The PDK used here is ASAP7 with modified .lib files: the timing, capacitance and power values were changed, while the .lef, .gds and wire RC files are unchanged. All results below are for the modified .lib, and differ from what the original PDK gives.

**src/rtl/rf_pkg.sv**
```systemverilog
`default_nettype none
// ============================================================================
// Module      : rf_pkg
// Description : Shared definitions for the multi-port register file: default
//               geometry constants and the clear/run state type that the
//               pipeline-stall logic also uses to interpret ready.
// Revision    : 1.0 - initial release
// ============================================================================
package rf_pkg;

    localparam int unsigned RF_REG_W  = 5;
    localparam int unsigned RF_REG_S  = 32;
    localparam int unsigned RF_DATA_W = 32;

    typedef enum logic [0:0] {
        CLEAR = 1'b0,
        RUN   = 1'b1
    } rf_state_e;

endpackage : rf_pkg
`default_nettype wire

```
**src/rtl/rf_clear_seq.sv**
```systemverilog
`default_nettype none
// ============================================================================
// Module      : rf_clear_seq
// Description : Reset-triggered clear sequencer. After reset releases it walks
//               the clear index from 0 to REG_S-1, one entry per cycle, then
//               parks in RUN and raises ready.
// Ports       : clk, rst      - clock, synchronous active-high reset
//               clr_we        - zero the entry at clr_addr this cycle
//               clr_addr      - entry being cleared
//               ready         - registered; high once every entry is cleared
// Revision    : 1.0 - initial release
// ============================================================================
module rf_clear_seq
    import rf_pkg::*;
#(
    parameter int unsigned REG_W = RF_REG_W,
    parameter int unsigned REG_S = RF_REG_S
) (
    input  logic             clk,
    input  logic             rst,
    output logic             clr_we,
    output logic [REG_W-1:0] clr_addr,
    output logic             ready
);

    localparam logic [REG_W-1:0] C_LAST = REG_W'(REG_S - 1);

    rf_state_e        state_q, state_d;
    logic [REG_W-1:0] cnt_q, cnt_d;
    logic             ready_q, ready_d;

    always_comb begin
        state_d = state_q;
        cnt_d   = cnt_q;
        clr_we  = 1'b0;
        case (state_q)
            CLEAR: begin
                clr_we = ~rst;
                if (cnt_q == C_LAST) begin
                    state_d = RUN;
                end else begin
                    cnt_d = cnt_q + REG_W'(1);
                end
            end
            RUN:     state_d = RUN;
            default: state_d = CLEAR;
        endcase
        // ready tracks the state register so it rises on the same edge that
        // the last entry is cleared.
        ready_d = (state_d == RUN);
    end

    always_ff @(posedge clk) begin
        if (rst) begin
            state_q <= CLEAR;
            cnt_q   <= '0;
            ready_q <= 1'b0;
        end else begin
            state_q <= state_d;
            cnt_q   <= cnt_d;
            ready_q <= ready_d;
        end
    end

    assign clr_addr = cnt_q;
    assign ready    = ready_q;

endmodule : rf_clear_seq
`default_nettype wire

```
**src/rtl/rfile_mp.sv**
```systemverilog
`default_nettype none
// ============================================================================
// Module      : rfile_mp
// Description : Register file with NR combinational read ports, two write
//               ports (port 1 has priority), optional same-cycle write-to-read
//               bypass, entry 0 hardwired to zero, and a clear sequencer that
//               zeroes the array after reset.
// Ports       : clk, rst            - clock, synchronous active-high reset
//               ra / rd             - packed read addresses / read data
//               we0, wa0, wd0       - write port 0 (ALU writeback)
//               we1, wa1, wd1       - write port 1 (load writeback, wins ties)
//               ready               - clear finished, writes accepted
// Revision    : 1.0 - initial release
// ============================================================================
module rfile_mp
    import rf_pkg::*;
#(
    parameter int unsigned REG_W  = RF_REG_W,
    parameter int unsigned REG_S  = RF_REG_S,
    parameter int unsigned DATA_W = RF_DATA_W,
    parameter int unsigned NR     = 2,
    parameter bit          BYPASS = 1'b1
) (
    input  logic                 clk,
    input  logic                 rst,
    input  logic [NR*REG_W-1:0]  ra,
    output logic [NR*DATA_W-1:0] rd,
    input  logic                 we0,
    input  logic [REG_W-1:0]     wa0,
    input  logic [DATA_W-1:0]    wd0,
    input  logic                 we1,
    input  logic [REG_W-1:0]     wa1,
    input  logic [DATA_W-1:0]    wd1,
    output logic                 ready
);

    logic             w_clr_we;
    logic [REG_W-1:0] w_clr_addr;
    logic             w_run;
    logic             w_wr_en;

    rf_clear_seq #(
        .REG_W (REG_W),
        .REG_S (REG_S)
    ) u_clear_seq (
        .clk      (clk),
        .rst      (rst),
        .clr_we   (w_clr_we),
        .clr_addr (w_clr_addr),
        .ready    (w_run)
    );

    assign ready   = w_run;
    // ready is high exactly while the sequencer is in RUN.
    assign w_wr_en = w_run & ~rst;

    logic [DATA_W-1:0] rf_q [REG_S];
    logic [DATA_W-1:0] rf_d [REG_S];

    // Per-entry address decode: addresses outside 1..REG_S-1 match no entry,
    // so out-of-range and x0 writes fall away without any wrap.
    always_comb begin
        rf_d[0] = '0;
        for (int unsigned e = 1; e < REG_S; e++) begin
            rf_d[e] = rf_q[e];
            if (w_clr_we) begin
                if (32'(w_clr_addr) == e) begin
                    rf_d[e] = '0;
                end
            end else if (w_wr_en) begin
                if (we0 && (32'(wa0) == e)) begin
                    rf_d[e] = wd0;
                end
                // Later assignment gives port 1 the priority on collisions.
                if (we1 && (32'(wa1) == e)) begin
                    rf_d[e] = wd1;
                end
            end
        end
    end

    always_ff @(posedge clk) begin
        rf_q <= rf_d;
    end

    for (genvar p = 0; p < int'(NR); p++) begin : g_rd
        logic [REG_W-1:0]  w_ra;
        logic [DATA_W-1:0] w_val;
        logic              w_hit;

        assign w_ra = ra[p*REG_W +: REG_W];

        always_comb begin
            w_val = '0;
            w_hit = (w_ra != '0) && (32'(w_ra) < REG_S);
            for (int unsigned e = 1; e < REG_S; e++) begin
                if (32'(w_ra) == e) begin
                    w_val = rf_q[e];
                end
            end
            if (BYPASS && w_run && w_hit) begin
                if (we1 && (wa1 == w_ra)) begin
                    w_val = wd1;
                end else if (we0 && (wa0 == w_ra)) begin
                    w_val = wd0;
                end
            end
        end

        assign rd[p*DATA_W +: DATA_W] = w_val;
    end : g_rd

endmodule : rfile_mp
`default_nettype wire

```
**config.mk**
```make
export PLATFORM = asap7
export DESIGN_NAME = rfile_mp
export DESIGN_NICKNAME = d
export VERILOG_FILES = /design/src/rtl/rf_pkg.sv /design/src/rtl/rf_clear_seq.sv /design/src/rtl/rfile_mp.sv
export SDC_FILE = /design/constraint.sdc
export NUM_CORES = 2
export LEC_CHECK = 0
export BUFFER_PORTS_ARGS = -buffer_cell BUFx2_ASAP7_75t_R
export CAP_MARGIN = 20
export CORE_MARGIN = 1.2
export CORE_UTILIZATION = 38
export CORNER = WC
export CTS_CLUSTER_DIAMETER = 20
export DETAILED_ROUTE_END_ITERATION = 12
export GPL_TIMING_DRIVEN = 0
export SLEW_MARGIN = 20
export SYNTH_ARGS = -nofsm -noshare
export SYNTH_HDL_FRONTEND = slang
export SYNTH_HIERARCHICAL = 1
export SYNTH_MINIMUM_KEEP_SIZE = 0
export SYNTH_SLANG_ARGS = --single-unit
export WC_NLDM_LIB_FILES = /design/modified/asap7sc7p5t_AO_RVT_SS_nldm_211120.lib /design/modified/asap7sc7p5t_INVBUF_RVT_SS_nldm_220122.lib /design/modified/asap7sc7p5t_OA_RVT_SS_nldm_211120.lib /design/modified/asap7sc7p5t_SIMPLE_RVT_SS_nldm_211120.lib /design/modified/asap7sc7p5t_SEQ_RVT_SS_nldm_220123.lib
```
**constraint.sdc**
```tcl
# times in ps, capacitances in fF
create_clock -name clk -period 1720 [get_ports clk]
set_input_delay 258 -clock clk [delete_from_list [all_inputs] [get_ports clk]]
set_output_delay 258 -clock clk [all_outputs]
set_load 0.5 [all_outputs]
```
**asap7_excerpts/config.mk**
```make
# Some lines of asap7/config.mk
# The design's config.mk overrides what is set with ?=.
export DONT_USE_CELLS          = *x1p*_ASAP7* *xp*_ASAP7*
export DONT_USE_CELLS          += SDF* ICG*
export MIN_ROUTING_LAYER       ?= M2
export MIN_CLK_ROUTING_LAYER   ?= M4
export MAX_ROUTING_LAYER       ?= M7
```
**asap7_excerpts/tech.lef**
```lef
# Some lines of asap7/lef/asap7_tech_1x_201209.lef
LAYER M2
  TYPE ROUTING ;
  DIRECTION HORIZONTAL ;
  WIDTH 0.018 ;
  PITCH 0.045 0.036 ;
END M2
LAYER M3
  TYPE ROUTING ;
  DIRECTION VERTICAL ;
  PITCH 0.036 ;
  WIDTH 0.018 ;
END M3
LAYER M4
  TYPE ROUTING ;
  DIRECTION HORIZONTAL ;
  PITCH 0.048 ;
  WIDTH 0.024 ;
END M4
LAYER M5
  TYPE ROUTING ;
  DIRECTION VERTICAL ;
  PITCH 0.048 ;
  WIDTH 0.024 ;
END M5
LAYER M6
  TYPE ROUTING ;
  DIRECTION HORIZONTAL ;
  PITCH 0.064 ;
  WIDTH 0.032 ;
END M6
LAYER M7
  TYPE ROUTING ;
  DIRECTION VERTICAL ;
  PITCH 0.064 ;
  WIDTH 0.032 ;
  TYPE ROUTING ;
  DIRECTION VERTICAL ;
END M7
# Some lines of asap7/lef/asap7sc7p5t_28_R_1x_220121a.lef
SITE asap7sc7p5t
  CLASS CORE ;
  SIZE 0.054 BY 0.270 ;
END asap7sc7p5t
```
**asap7_excerpts/setRC.tcl**
```tcl
# Some lines of asap7/setRC.tcl
# kohm/um and fF/um, for estimates until the routed wires are extracted.
set_layer_rc -layer M2 -resistance 4.62311E-02 -capacitance 1.84542E-01
set_layer_rc -layer M3 -resistance 3.63251E-02 -capacitance 1.53955E-01
set_layer_rc -layer M4 -resistance 2.03083E-02 -capacitance 1.89434E-01
set_layer_rc -layer M5 -resistance 1.93005E-02 -capacitance 1.71593E-01
set_layer_rc -layer M6 -resistance 1.18619E-02 -capacitance 1.76146E-01
set_layer_rc -layer M7 -resistance 1.25311E-02 -capacitance 1.47030E-01
set_wire_rc -signal -resistance 3.23151E-02 -capacitance 1.73323E-01
set_wire_rc -clock -resistance 5.13971E-02 -capacitance 1.44549E-01
```
**asap7_excerpts/modified/cells.lib**
```liberty
/* modified .lib: these are not the original PDK's values */
/* Excerpt of the modified library that the flow read. Cells: for some kinds of gate, the type with
   the most instances after synthesis. Some cells of the worst setup path after layout are included.
   Some of that path's arcs have their delay table, with only the index points near the path's slews
   and loads. Where several tables fit an arc's edges, the slowest sets its delay; tables that set
   no delay on this path are left out. The other tables are samples, cut to their first index
   points. Units and nominal conditions, the same in each file, are given once. Everything else is
   left out. */
/* /design/modified/asap7sc7p5t_AO_RVT_SS_nldm_211120.lib (modified) */
library (asap7sc7p5t_AO_RVT_SS_nldm_211120) {
  delay_model : table_lookup;
  capacitive_load_unit (1,ff);
  leakage_power_unit : "1pW";
  time_unit : "1ps";
  voltage_unit : "1V";
  input_threshold_pct_fall : 50;
  input_threshold_pct_rise : 50;
  nom_voltage : 0.63;
  output_threshold_pct_fall : 50;
  output_threshold_pct_rise : 50;
  slew_lower_threshold_pct_fall : 10;
  slew_lower_threshold_pct_rise : 10;
  slew_upper_threshold_pct_fall : 90;
  slew_upper_threshold_pct_rise : 90;
  lu_table_template (delay_template_7x7_x1) {
    variable_1 : input_net_transition;
    variable_2 : total_output_net_capacitance;
  }
  power_lut_template (power_template_7x7_x1) {
    variable_1 : input_transition_time;
    variable_2 : total_output_net_capacitance;
  }
  cell (AO21x1_ASAP7_75t_R) {
    area : 0.08748;
    leakage_power () {
      value : 1691.3;
    }
    pin (Y) {
      direction : output;
      function : "(A1 * A2) + (B)";
      max_capacitance : 46.08;
      internal_power () {
        related_pin : "B";
        when : "(!A1 * !A2)";
        rise_power (power_template_7x7_x1) {
          index_1 ("5, 10, 20");
          index_2 ("0.72, 1.44");
          values ( \
            "0.073485, 0.0758956", \
            "0.0713564, 0.0738603", \
            "0.0674427, 0.0696582" \
          );
        }
      }
    }
    pin (A1) {
      direction : input;
      capacitance : 0.545376;
    }
    pin (A2) {
      direction : input;
      capacitance : 0.559947;
    }
    pin (B) {
      direction : input;
      capacitance : 0.560889;
    }
  }
  cell (AOI21x1_ASAP7_75t_R) {
    area : 0.11664;
    pin (Y) {
      direction : output;
      function : "(!A1 * !B) + (!A2 * !B)";
      max_capacitance : 23.04;
      timing () {
        related_pin : "B";
        timing_sense : negative_unate;
        timing_type : combinational;
        when : "(A1 * !A2)";
        cell_fall (delay_template_7x7_x1) {
          index_1 ("20, 40");
          index_2 ("0.36, 0.72, 1.44");
          values ( \
            "10.9889, 12.657, 15.4186", \
            "14.7074, 17.0574, 20.7592" \
          );
        }
      }
    }
    pin (A1) {
      direction : input;
      capacitance : 1.09122;
    }
    pin (A2) {
      direction : input;
      capacitance : 0.938473;
    }
    pin (B) {
      direction : input;
      capacitance : 1.13033;
    }
  }
}
/* /design/modified/asap7sc7p5t_INVBUF_RVT_SS_nldm_220122.lib (modified) */
library (asap7sc7p5t_INVBUF_RVT_SS_nldm_211120) {
  lu_table_template (delay_template_7x7_x1) {
    variable_1 : input_net_transition;
    variable_2 : total_output_net_capacitance;
  }
  cell (BUFx2_ASAP7_75t_R) {
    area : 0.0729;
    leakage_power () {
      value : 2074.49;
    }
    pin (Y) {
      direction : output;
      function : "A";
      max_capacitance : 92.16;
      timing () {
        related_pin : "A";
        timing_sense : positive_unate;
        timing_type : combinational;
        cell_fall (delay_template_7x7_x1) {
          index_1 ("20, 40, 80, 160");
          index_2 ("1.44, 2.88, 5.76, 11.52, 23.04");
          values ( \
            "42.8459, 48.8891, 59.1594, 78.012, 114.574", \
            "51.986, 58.0391, 68.2686, 86.9257, 123.403", \
            "66.4119, 72.8663, 83.4894, 102.444, 138.875", \
            "85.2731, 92.4193, 103.599, 123.043, 159.709" \
          );
        }
      }
    }
    pin (A) {
      direction : input;
      capacitance : 0.683775;
    }
  }
  cell (INVx1_ASAP7_75t_R) {
    area : 0.04374;
    leakage_power () {
      value : 1025.38;
    }
    pin (Y) {
      direction : output;
      function : "!A";
      max_capacitance : 46.08;
      timing () {
        related_pin : "A";
        timing_sense : negative_unate;
        timing_type : combinational;
        cell_fall (delay_template_7x7_x1) {
          index_1 ("80, 160");
          index_2 ("2.88, 5.76");
          values ( \
            "61.1986, 85.2682", \
            "83.5284, 117.694" \
          );
        }
      }
    }
    pin (A) {
      direction : input;
      capacitance : 0.798697;
    }
  }
}
/* /design/modified/asap7sc7p5t_OA_RVT_SS_nldm_211120.lib (modified) */
library (asap7sc7p5t_OA_RVT_SS_nldm_211120) {
  lu_table_template (delay_template_7x7_x1) {
    variable_1 : input_net_transition;
    variable_2 : total_output_net_capacitance;
  }
  cell (OA21x2_ASAP7_75t_R) {
    area : 0.10206;
    leakage_power () {
      value : 3568.82;
    }
    pin (Y) {
      direction : output;
      function : "(A1 * B) + (A2 * B)";
      max_capacitance : 92.16;
    }
    pin (A1) {
      direction : input;
      capacitance : 0.687427;
    }
    pin (A2) {
      direction : input;
      capacitance : 0.727518;
    }
    pin (B) {
      direction : input;
      capacitance : 0.712355;
    }
  }
  cell (OA222x2_ASAP7_75t_R) {
    area : 0.17496;
    pin (Y) {
      direction : output;
      function : "(A1 * B1 * C1) + (A1 * B1 * C2) + (A1 * B2 * C1) + (A1 * B2 * C2) + (A2 * B1 * C1) + (A2 * B1 * C2) + (A2 * B2 * C1) + (A2 * B2 * C2)";
      max_capacitance : 92.16;
      timing () {
        related_pin : "A2";
        timing_sense : positive_unate;
        timing_type : combinational;
        when : "(!A1 * !B1 * B2 * !C1 * C2)";
        cell_rise (delay_template_7x7_x1) {
          index_1 ("80, 160");
          index_2 ("2.88, 5.76");
          values ( \
            "109.946, 126.357", \
            "137.039, 153.572" \
          );
        }
      }
    }
    pin (A1) {
      direction : input;
      capacitance : 0.733915;
    }
    pin (A2) {
      direction : input;
      capacitance : 0.674836;
    }
    pin (B1) {
      direction : input;
      capacitance : 0.673974;
    }
    pin (B2) {
      direction : input;
      capacitance : 0.615924;
    }
    pin (C1) {
      direction : input;
      capacitance : 0.678611;
    }
    pin (C2) {
      direction : input;
      capacitance : 0.638306;
    }
  }
}
/* /design/modified/asap7sc7p5t_SIMPLE_RVT_SS_nldm_211120.lib (modified) */
library (asap7sc7p5t_SIMPLE_RVT_SS_nldm_211120) {
  lu_table_template (delay_template_7x7_x1) {
    variable_1 : input_net_transition;
    variable_2 : total_output_net_capacitance;
  }
  power_lut_template (power_template_7x7_x1) {
    variable_1 : input_transition_time;
    variable_2 : total_output_net_capacitance;
  }
  cell (AND3x1_ASAP7_75t_R) {
    area : 0.08748;
    leakage_power () {
      value : 1130.85;
    }
    pin (Y) {
      direction : output;
      function : "(A * B * C)";
      max_capacitance : 46.08;
      timing () {
        related_pin : "B";
        timing_sense : positive_unate;
        timing_type : combinational;
        cell_rise (delay_template_7x7_x1) {
          index_1 ("20, 40");
          index_2 ("1.44, 2.88, 5.76");
          values ( \
            "40.6419, 50.2815, 68.1105", \
            "45.0467, 54.671, 72.5236" \
          );
        }
      }
      internal_power () {
        related_pin : "C";
        rise_power (power_template_7x7_x1) {
          index_1 ("5, 10, 20");
          index_2 ("0.72, 1.44");
          values ( \
            "0.0815787, 0.0846102", \
            "0.0796318, 0.082596", \
            "0.0769199, 0.0796964" \
          );
        }
      }
    }
    pin (A) {
      direction : input;
      capacitance : 0.630968;
    }
    pin (B) {
      direction : input;
      capacitance : 0.587803;
    }
    pin (C) {
      direction : input;
      capacitance : 0.586894;
    }
  }
  cell (NAND2x1_ASAP7_75t_R) {
    area : 0.08748;
    leakage_power () {
      value : 1478.86;
    }
    pin (Y) {
      direction : output;
      function : "(!A) + (!B)";
      max_capacitance : 46.08;
      timing () {
        related_pin : "A";
        timing_sense : negative_unate;
        timing_type : combinational;
        cell_rise (delay_template_7x7_x1) {
          index_1 ("80, 160, 320");
          index_2 ("5.76, 11.52");
          values ( \
            "96.1233, 143.234", \
            "130.692, 181.732", \
            "178.544, 248.333" \
          );
        }
      }
    }
    pin (A) {
      direction : input;
      capacitance : 0.943397;
    }
    pin (B) {
      direction : input;
      capacitance : 0.942933;
    }
  }
  cell (NOR2x1_ASAP7_75t_R) {
    area : 0.08748;
    leakage_power () {
      value : 1230.8;
    }
    pin (Y) {
      direction : output;
      function : "(!A * !B)";
      max_capacitance : 46.08;
      timing () {
        related_pin : "A";
        timing_sense : negative_unate;
        timing_type : combinational;
        cell_rise (delay_template_7x7_x1) {
          index_1 ("5, 10, 20");
          index_2 ("0.72, 1.44, 2.88");
          values ( \
            "13.6658, 18.2229, 27.2376", \
            "15.2653, 19.8562, 28.9079", \
            "18.0342, 22.6594, 31.7662" \
          );
        }
      }
    }
    pin (A) {
      direction : input;
      capacitance : 1.11884;
    }
    pin (B) {
      direction : input;
      capacitance : 1.13723;
    }
  }
  cell (OR3x1_ASAP7_75t_R) {
    area : 0.08748;
    leakage_power () {
      value : 1514.19;
    }
    pin (Y) {
      direction : output;
      function : "(A) + (B) + (C)";
      max_capacitance : 46.08;
      timing () {
        related_pin : "A";
        timing_sense : positive_unate;
        timing_type : combinational;
        cell_rise (delay_template_7x7_x1) {
          index_1 ("5, 10, 20");
          index_2 ("0.72, 1.44");
          values ( \
            "20.4058, 25.5754", \
            "22.2558, 27.4507", \
            "25.945, 31.1124" \
          );
        }
      }
    }
    pin (A) {
      direction : input;
      capacitance : 0.763359;
    }
    pin (B) {
      direction : input;
      capacitance : 0.710155;
    }
    pin (C) {
      direction : input;
      capacitance : 0.710879;
    }
  }
  cell (XNOR2x2_ASAP7_75t_R) {
    area : 0.16038;
    leakage_power () {
      value : 2755.17;
    }
    pin (Y) {
      direction : output;
      function : "(A * B) + (!A * !B)";
      max_capacitance : 92.16;
      timing () {
        related_pin : "A";
        timing_sense : positive_unate;
        timing_type : combinational;
        when : "B";
        cell_rise (delay_template_7x7_x1) {
          index_1 ("5, 10, 20");
          index_2 ("1.44, 2.88");
          values ( \
            "26.4252, 31.302", \
            "27.5219, 32.4004", \
            "29.6833, 34.5529" \
          );
        }
      }
    }
    pin (A) {
      direction : input;
      capacitance : 1.05556;
    }
    pin (B) {
      direction : input;
      capacitance : 1.00479;
    }
  }
}
/* /design/modified/asap7sc7p5t_SEQ_RVT_SS_nldm_220123.lib (modified) */
library (asap7sc7p5t_SEQ_RVT_SS_nldm_220123) {
  lu_table_template (delay_template_7x7) {
    variable_1 : input_net_transition;
    variable_2 : total_output_net_capacitance;
  }
  power_lut_template (passive_power_template_7x1) {
    variable_1 : input_transition_time;
  }
  cell (DFFHQNx1_ASAP7_75t_R) {
    area : 0.2916;
    leakage_power () {
      value : 4155.68;
    }
    pin (QN) {
      direction : output;
      function : "IQN";
      max_capacitance : 46.08;
      timing () {
        related_pin : "CLK";
        timing_sense : non_unate;
        timing_type : rising_edge;
        cell_rise (delay_template_7x7) {
          index_1 ("5, 10, 20");
          index_2 ("0.72, 1.44");
          values ( \
            "52.3591, 58.1664", \
            "53.7324, 59.5357", \
            "56.5293, 62.329" \
          );
        }
      }
    }
    pin (CLK) {
      direction : input;
      capacitance : 0.451104;
      internal_power () {
        when : "(!D * !QN)";
        fall_power (passive_power_template_7x1) {
          index_1 ("5, 10, 20");
          values ( \
            "0.505458, 0.503103, 0.498514" \
          );
        }
      }
    }
    pin (D) {
      direction : input;
      capacitance : 0.529973;
    }
    ff (IQN,IQNN) {
      clocked_on : "CLK";
      next_state : "!D";
    }
  }
}
```
(results with the modified .lib)
# Word-level counts from Yosys, hierarchy flattened
# Cells that the tools add are included.
dict set report word_totals {
  register_bits 998
}
dict set report classes {
  eq_ne 190
  n_reduce_logical 134
  mux 226
  bitwise 4
  add_sub_neg 1
}
# op n
set op_table {}
lappend op_table {{$mux 32} 223}
lappend op_table {{$eq 5x5->1 const B} 80}
lappend op_table {{$eq 5x4->1 const B} 40}
lappend op_table {{$eq 5x3->1 const B} 20}
lappend op_table {{$reduce_and 3->1} 31}
lappend op_table {{$reduce_bool 3->1} 31}
lappend op_table {{$logic_and 1x1->1} 68}
lappend op_table {{$ne 2x2->1 const B} 31}
lappend op_table {{$eq 5x2->1 const B} 10}
lappend op_table {{$eq 5x1->1 const B} 5}
lappend op_table {{$eq 5x5->1} 4}
lappend op_table {{$reduce_bool 5->1} 2}
lappend op_table {{$add 5x1->5 const B} 1}
lappend op_table {{$not 1->1} 3}
lappend op_table {{$mux 1} 2}
lappend op_table {{$pmux 1 s2} 1}
lappend op_table {{$reduce_and 2->1} 1}
lappend op_table {{$reduce_bool 2->1} 1}
lappend op_table {{$and 1x1->1} 1}

# Logic depth before layout (Yosys ltp)
dict set report depth {
  depth_word 35
  ltp_mapped 16
}

# Modules after synthesis
# Netlist, hierarchy kept.
# mod n_inst area_each_um2 cells_each seq_area_each_um2
set modules_own_cells {}
lappend modules_own_cells {rfile_mp 1 1049.148 9179 289.267}
lappend modules_own_cells {rf_clear_seq 1 4.053 31 1.750}

# Worst setup path after synthesis
# Ideal clock, no wire load.
dict set report synth_path {
  path_kind {input port to output port}
  from {input ra[4]}
  to {output rd[8]}
  arrival_ps 1039.8
  required_time_ps 1462.0
  slack_ps 422.2
  stages 14
  path_cell_list {BUFx6f OR3x2 OR3x2 BUFx6f OA222x2 AO22x1 OA211x2 OA222x2 OA211x2 OA21x2 OA222x2 AOI211x1 OA21x2 AO21x2}
}
dict set report synth_via {
  elab_chain_len 35
  word_cells_on_any_way 71
}
# element line
set synth_rtl {}
lappend synth_rtl {{start, declared} rfile_mp.sv:26} ;# input logic [NR*REG_W-1:0] ra,
lappend synth_rtl {{$eq 5x1->1} rfile_mp.sv:97} ;# if (32'(w_ra) == e) begin
lappend synth_rtl {{$mux 32 (31 in a row)} rfile_mp.sv:97}
lappend synth_rtl {{$mux 32} rfile_mp.sv:104} ;# end else if (we0 && (wa0 == w_ra)) begin
lappend synth_rtl {{$mux 32} rfile_mp.sv:102} ;# if (we1 && (wa1 == w_ra)) begin
lappend synth_rtl {{$mux 32 *} rfile_mp.sv:101} ;# if (BYPASS && w_run && w_hit) begin
lappend synth_rtl {{end, declared} rfile_mp.sv:27} ;# output logic [NR*DATA_W-1:0] rd,
# Every way passes the cells marked *; elsewhere a longest branch is shown, timed or not.

# Worst setup path after layout
dict set report layout_path {
  from {input ra[0]}
  to {output rd[21]}
}
# The elaborated chain is that of the path after synthesis.

# The excerpt's cells in the synthesized netlist
# cell n area_um2
set synth_cells_by_type {}
lappend synth_cells_by_type {AO21x1 1909 166.999}
lappend synth_cells_by_type {AND3x1 1706 149.241}
lappend synth_cells_by_type {BUFx2 1120 81.648}
lappend synth_cells_by_type {DFFHQNx1 998 291.017}
lappend synth_cells_by_type {AOI21x1 756 88.180}
lappend synth_cells_by_type {INVx1 706 30.880}
lappend synth_cells_by_type {OA21x2 289 29.495}
lappend synth_cells_by_type {NAND2x1 137 11.985}
lappend synth_cells_by_type {OA222x2 123 21.520}
lappend synth_cells_by_type {OR3x1 99 8.661}
lappend synth_cells_by_type {NOR2x1 30 2.624}
lappend synth_cells_by_type {XNOR2x2 6 0.962}
lappend synth_cells_by_type {{other types (34)} 1331 169.988}
lappend synth_cells_by_type {total 9210 1053.201}

# Worst setup path after layout, arc by arc
# With extracted wires. A load is pins plus wire; the timer also models wire resistance, so a delay can differ from the table's value at that load.
dict set report layout_path_start {
  path_kind {input port to output port}
  input_arrival_ps 258.0
}
# cell arc edge_in_out wire_delay_in_ps input_slew_ps output_load_fF cell_delay_ps t_out_ps
set layout_arcs {}
lappend layout_arcs {BUFx2 {A to Y} {rise to rise} 0.1 0.2 8.54 58.2 316.3}
lappend layout_arcs {INVx1 {A to Y} {rise to fall} 5.0 92.4 4.19 76.0 397.3}
lappend layout_arcs {BUFx2 {A to Y} {fall to fall} 0.6 89.6 9.42 97.0 494.9}
lappend layout_arcs {AND2x2 {B to Y} {fall to fall} 2.5 76.4 21.67 93.8 591.1}
lappend layout_arcs {NAND2x1 {A to Y} {fall to rise} 5.0 119.3 9.71 145.8 742.0}
lappend layout_arcs {BUFx2 {A to Y} {rise to rise} 1.8 213.1 11.19 130.5 874.2}
lappend layout_arcs {OA222x2 {A2 to Y} {rise to rise} 0.9 118.7 3.02 123.5 998.6}
lappend layout_arcs {AO21x1 {A1 to Y} {rise to rise} 1.3 53.8 2.40 41.2 1041.1}
lappend layout_arcs {AND3x1 {B to Y} {rise to rise} 0.6 37.4 1.67 45.9 1087.6}
lappend layout_arcs {OA211x2 {A1 to Y} {rise to rise} 0.3 32.5 5.05 85.8 1173.7}
lappend layout_arcs {OA211x2 {A1 to Y} {rise to rise} 1.6 72.4 5.18 102.5 1277.9}
lappend layout_arcs {OA211x2 {A1 to Y} {rise to rise} 1.7 71.4 1.25 79.8 1359.4}
lappend layout_arcs {AOI21x1 {B to Y} {rise to fall} 0.1 31.6 0.99 16.4 1375.9}
lappend layout_arcs {BUFx2 {A to Y} {fall to fall} 0.1 39.6 1.16 50.6 1426.6}
dict set report layout_path_end {
  arrival_ps 1426.7
  required_time_ps 1462.0
  slack_ps 35.3
}

(results with the modified .lib)
==> metrics.cfg <==
[synthesis]
synth.avg_cell_area_um2=0.114
syn_area_mm2=0.00105
synth.distinct_cells=46
syn-num-nets=9298
async_reset_ff_frac=0
synth.yosys.seq_area_share=0.276
ys_dominant_reg_cell=DFFHQNx1_ASAP7_75t_R
synth.ff_latch_count=998
yosysWarnings=33
synth_cells=9210

[clock_tree]
cts.root.buffer_cell=BUFx16f_ASAP7_75t_R
cts_made_buffers=49
post_cts_sizing=0
clock_sinks=998
clk-insertion-delay-late_ps=208
clkTransAtPathRegs_ps=35
htree_levels=2
cts_tree=built
cts_hold_buffers=0
post-cts-setup-buffers=0
cts.path.max_buffers=3

[floorplan]
io-pin-count=153
die_w_um=55.0
floorplan.die.height_um=55.0
die_area_mm2=0.00303
initial_core_util=0.382
placementRows=194
core_area_mm2=0.00275

[layout]
fraction_of_final_layout_cells_sized_beyond_drive_strength_1=0.271
final_common_cell=AO21x1_ASAP7_75t_R
area_taken_by_flip_flops_and_latches_um2=291
multi_input_area_um2=647
most_frequent_cells_in_the_layout=AO21x1_ASAP7_75t_R, AND3x1_ASAP7_75t_R, BUFx2_ASAP7_75t_R
n_antenna_cell=0
fillers=14100
area_growth_pct=5.43
stdcell_area_mm2=0.00111
nNetsFinal=9523

[detailed_routing]
drt-total-wl_mm=59.6
remaining_drcs=0
drt.antenna.violating_nets=0
avgRoutedWirePerCell_um=5.93
total_number_of_vias=113000
drt_pass1_iterations=9
avgViaCountPerCell=11.2
initialDrtViolationCount=4784

[setup_path]
critical_path_class=in2out
startpoint_type=input pin
endpoint_kind_of_the_worst_setup_timing_path=output port
critPathMaxStageDelay_ps=146
critical_path.cell_chain=BUFx2, INVx1, BUFx2, AND2x2, NAND2x1, BUFx2, OA222x2, AO21x1, AND3x1, OA211x2, OA211x2, OA211x2, AOI21x1, BUFx2
critPathMostFrequentCell=BUFx2_ASAP7_75t_R
crit_slowest_cell=NAND2x1_ASAP7_75t_R
worstPathArrival_ps=1427
crit_path_max_fanout=10
cp.required_ps=1462

[timing]
final-hold-violation-count=0
finalClockSkew_ps=27.8
timing.slew.headroom=0.128
rsz0062_at_grt=false
pins_over_their_slew_limit=0
portion_of_the_clock_cycle_consumed_by_the_worst_path_in_the_final_layout=0.979
finalSetupViolCount=0
fmaxAchievable_mhz=594
fin_tns_setup_ps=0
worst_slew_pin_slew_ps=279
fin_worst_hold_slack_ps=64.8
post-route-min-period_ps=1685

[power_and_ir_drop]
power.density_cell_area_mw_per_mm2=1610
ir_worst_vdd_mv=1.08
p_leak_nw=16600
fin_total_pwr_mw=1.79

[hold_path]
timing.hold.worst.class=reg2reg

[global_route]
first_global_vias=85900
grt_max_degree=29
overflow=0
grt_pass1_wl_mm=74.3
track_usage=0.221

[outcome]
status=finished clean

[placed_design]
gp_routability_congestion=0.841
io_buffers=139
place_area_mm2=0.00108
detailedPlacementHpwl_mm=46.5

[run]
max_cap_viol_count=0

per-stage QoR:
step	setup WS (ps)	instances	util
after floorplan	422	9210	-
after global placement	105	9933	0.392
after detailed placement	104	9956	0.393
after CTS	115	10000	0.402
after global routing	69.3	10100	0.403
final	35.3	10100	0.403
critical path, delay by kind of cell:
kind,cells,cell delay [ps]
buffers and inverters,5,412
AND/OR/NAND/NOR,3,286
AO/OA/AOI/OAI,6,449
cells in the mapped netlist (9+ instances only):
master | instances | area, um^2
AND2x2_ASAP7_75t_R | 146 | 12.8
AND3x1_ASAP7_75t_R | 1706 | 149
AND4x1_ASAP7_75t_R | 34 | 3.47
AO21x1_ASAP7_75t_R | 1909 | 167
AO221x1_ASAP7_75t_R | 163 | 23.8
AO222x2_ASAP7_75t_R | 66 | 11.5
AO22x1_ASAP7_75t_R | 54 | 7.09
AO32x1_ASAP7_75t_R | 78 | 9.10
AOI211x1_ASAP7_75t_R | 11 | 1.92
AOI21x1_ASAP7_75t_R | 756 | 88.2
AOI22x1_ASAP7_75t_R | 61 | 8.89
BUFx2_ASAP7_75t_R | 1120 | 81.6
BUFx3_ASAP7_75t_R | 10 | 0.875
BUFx6f_ASAP7_75t_R | 9 | 1.31
DFFHQNx1_ASAP7_75t_R | 998 | 291
INVx1_ASAP7_75t_R | 706 | 30.9
NAND2x1_ASAP7_75t_R | 137 | 12.0
NOR2x1_ASAP7_75t_R | 30 | 2.62
OA211x2_ASAP7_75t_R | 226 | 26.4
OA21x2_ASAP7_75t_R | 289 | 29.5
OA222x2_ASAP7_75t_R | 123 | 21.5
OA22x2_ASAP7_75t_R | 240 | 35.0
OAI21x1_ASAP7_75t_R | 25 | 2.92
OAI22x1_ASAP7_75t_R | 64 | 9.33
OR2x2_ASAP7_75t_R | 48 | 4.20
OR3x1_ASAP7_75t_R | 99 | 8.66
OR4x1_ASAP7_75t_R | 44 | 4.49
OR5x1_ASAP7_75t_R | 11 | 1.28
layout make-up:
class | instances | share of cell area
multi-input combinational | 6358 | 0.582
sequential | 998 | 0.262
buffer | 1143 | 0.0759
inverter | 711 | 0.0281
clock buffer | 66 | 0.0216
tap | 584 | 0.0153
timing repair buffer | 174 | 0.0129
clock inverter | 25 | 0.00163
path summary, 6_finish.rpt:
check | to | slack, ps | cells after the start | start
hold / removal | rf_q[639] | 65 | 1 | rf_q[639]
hold reg to reg | rf_q[639] | 65 | 1 | rf_q[639]
setup reg to reg | rf_q[376] | 897 | 10 | u_clear_seq/clr_addr[3]
setup / recovery | rd[21] | 35 | 14 | ra[0]
state kept, by name, summed over array words and instances (netlist names):
| signal | flops |
|---|---|
| rf_q | 992 |
| u_clear_seq/clr_addr | 5 |
| u_clear_seq/ready | 1 |
cell families after synthesis:
group	after synthesis	share of synthesized area
compound gates	4075	0.421
flops	998	0.276
xor+xnor	11	0.00168
buf+inv	1854	0.110
simple gates	2272	0.191
power by group:
group          switching, mW  internal [mW]
logic                  0.234          0.155
registers              0.141          0.769
clock network          0.221          0.256
total                  0.596           1.18
routing by layer:
layer	GRT usage	wire length (um)	up-vias
M6	0.00653	652	35
M4	0.155	12300	3339
M1	-	-	34100
M3	0.404	25100	15900
M7	0.00334	113	-
M2	0.430	16600	58800
M5	0.101	4830	495
(Power assumes the default switching activity.)
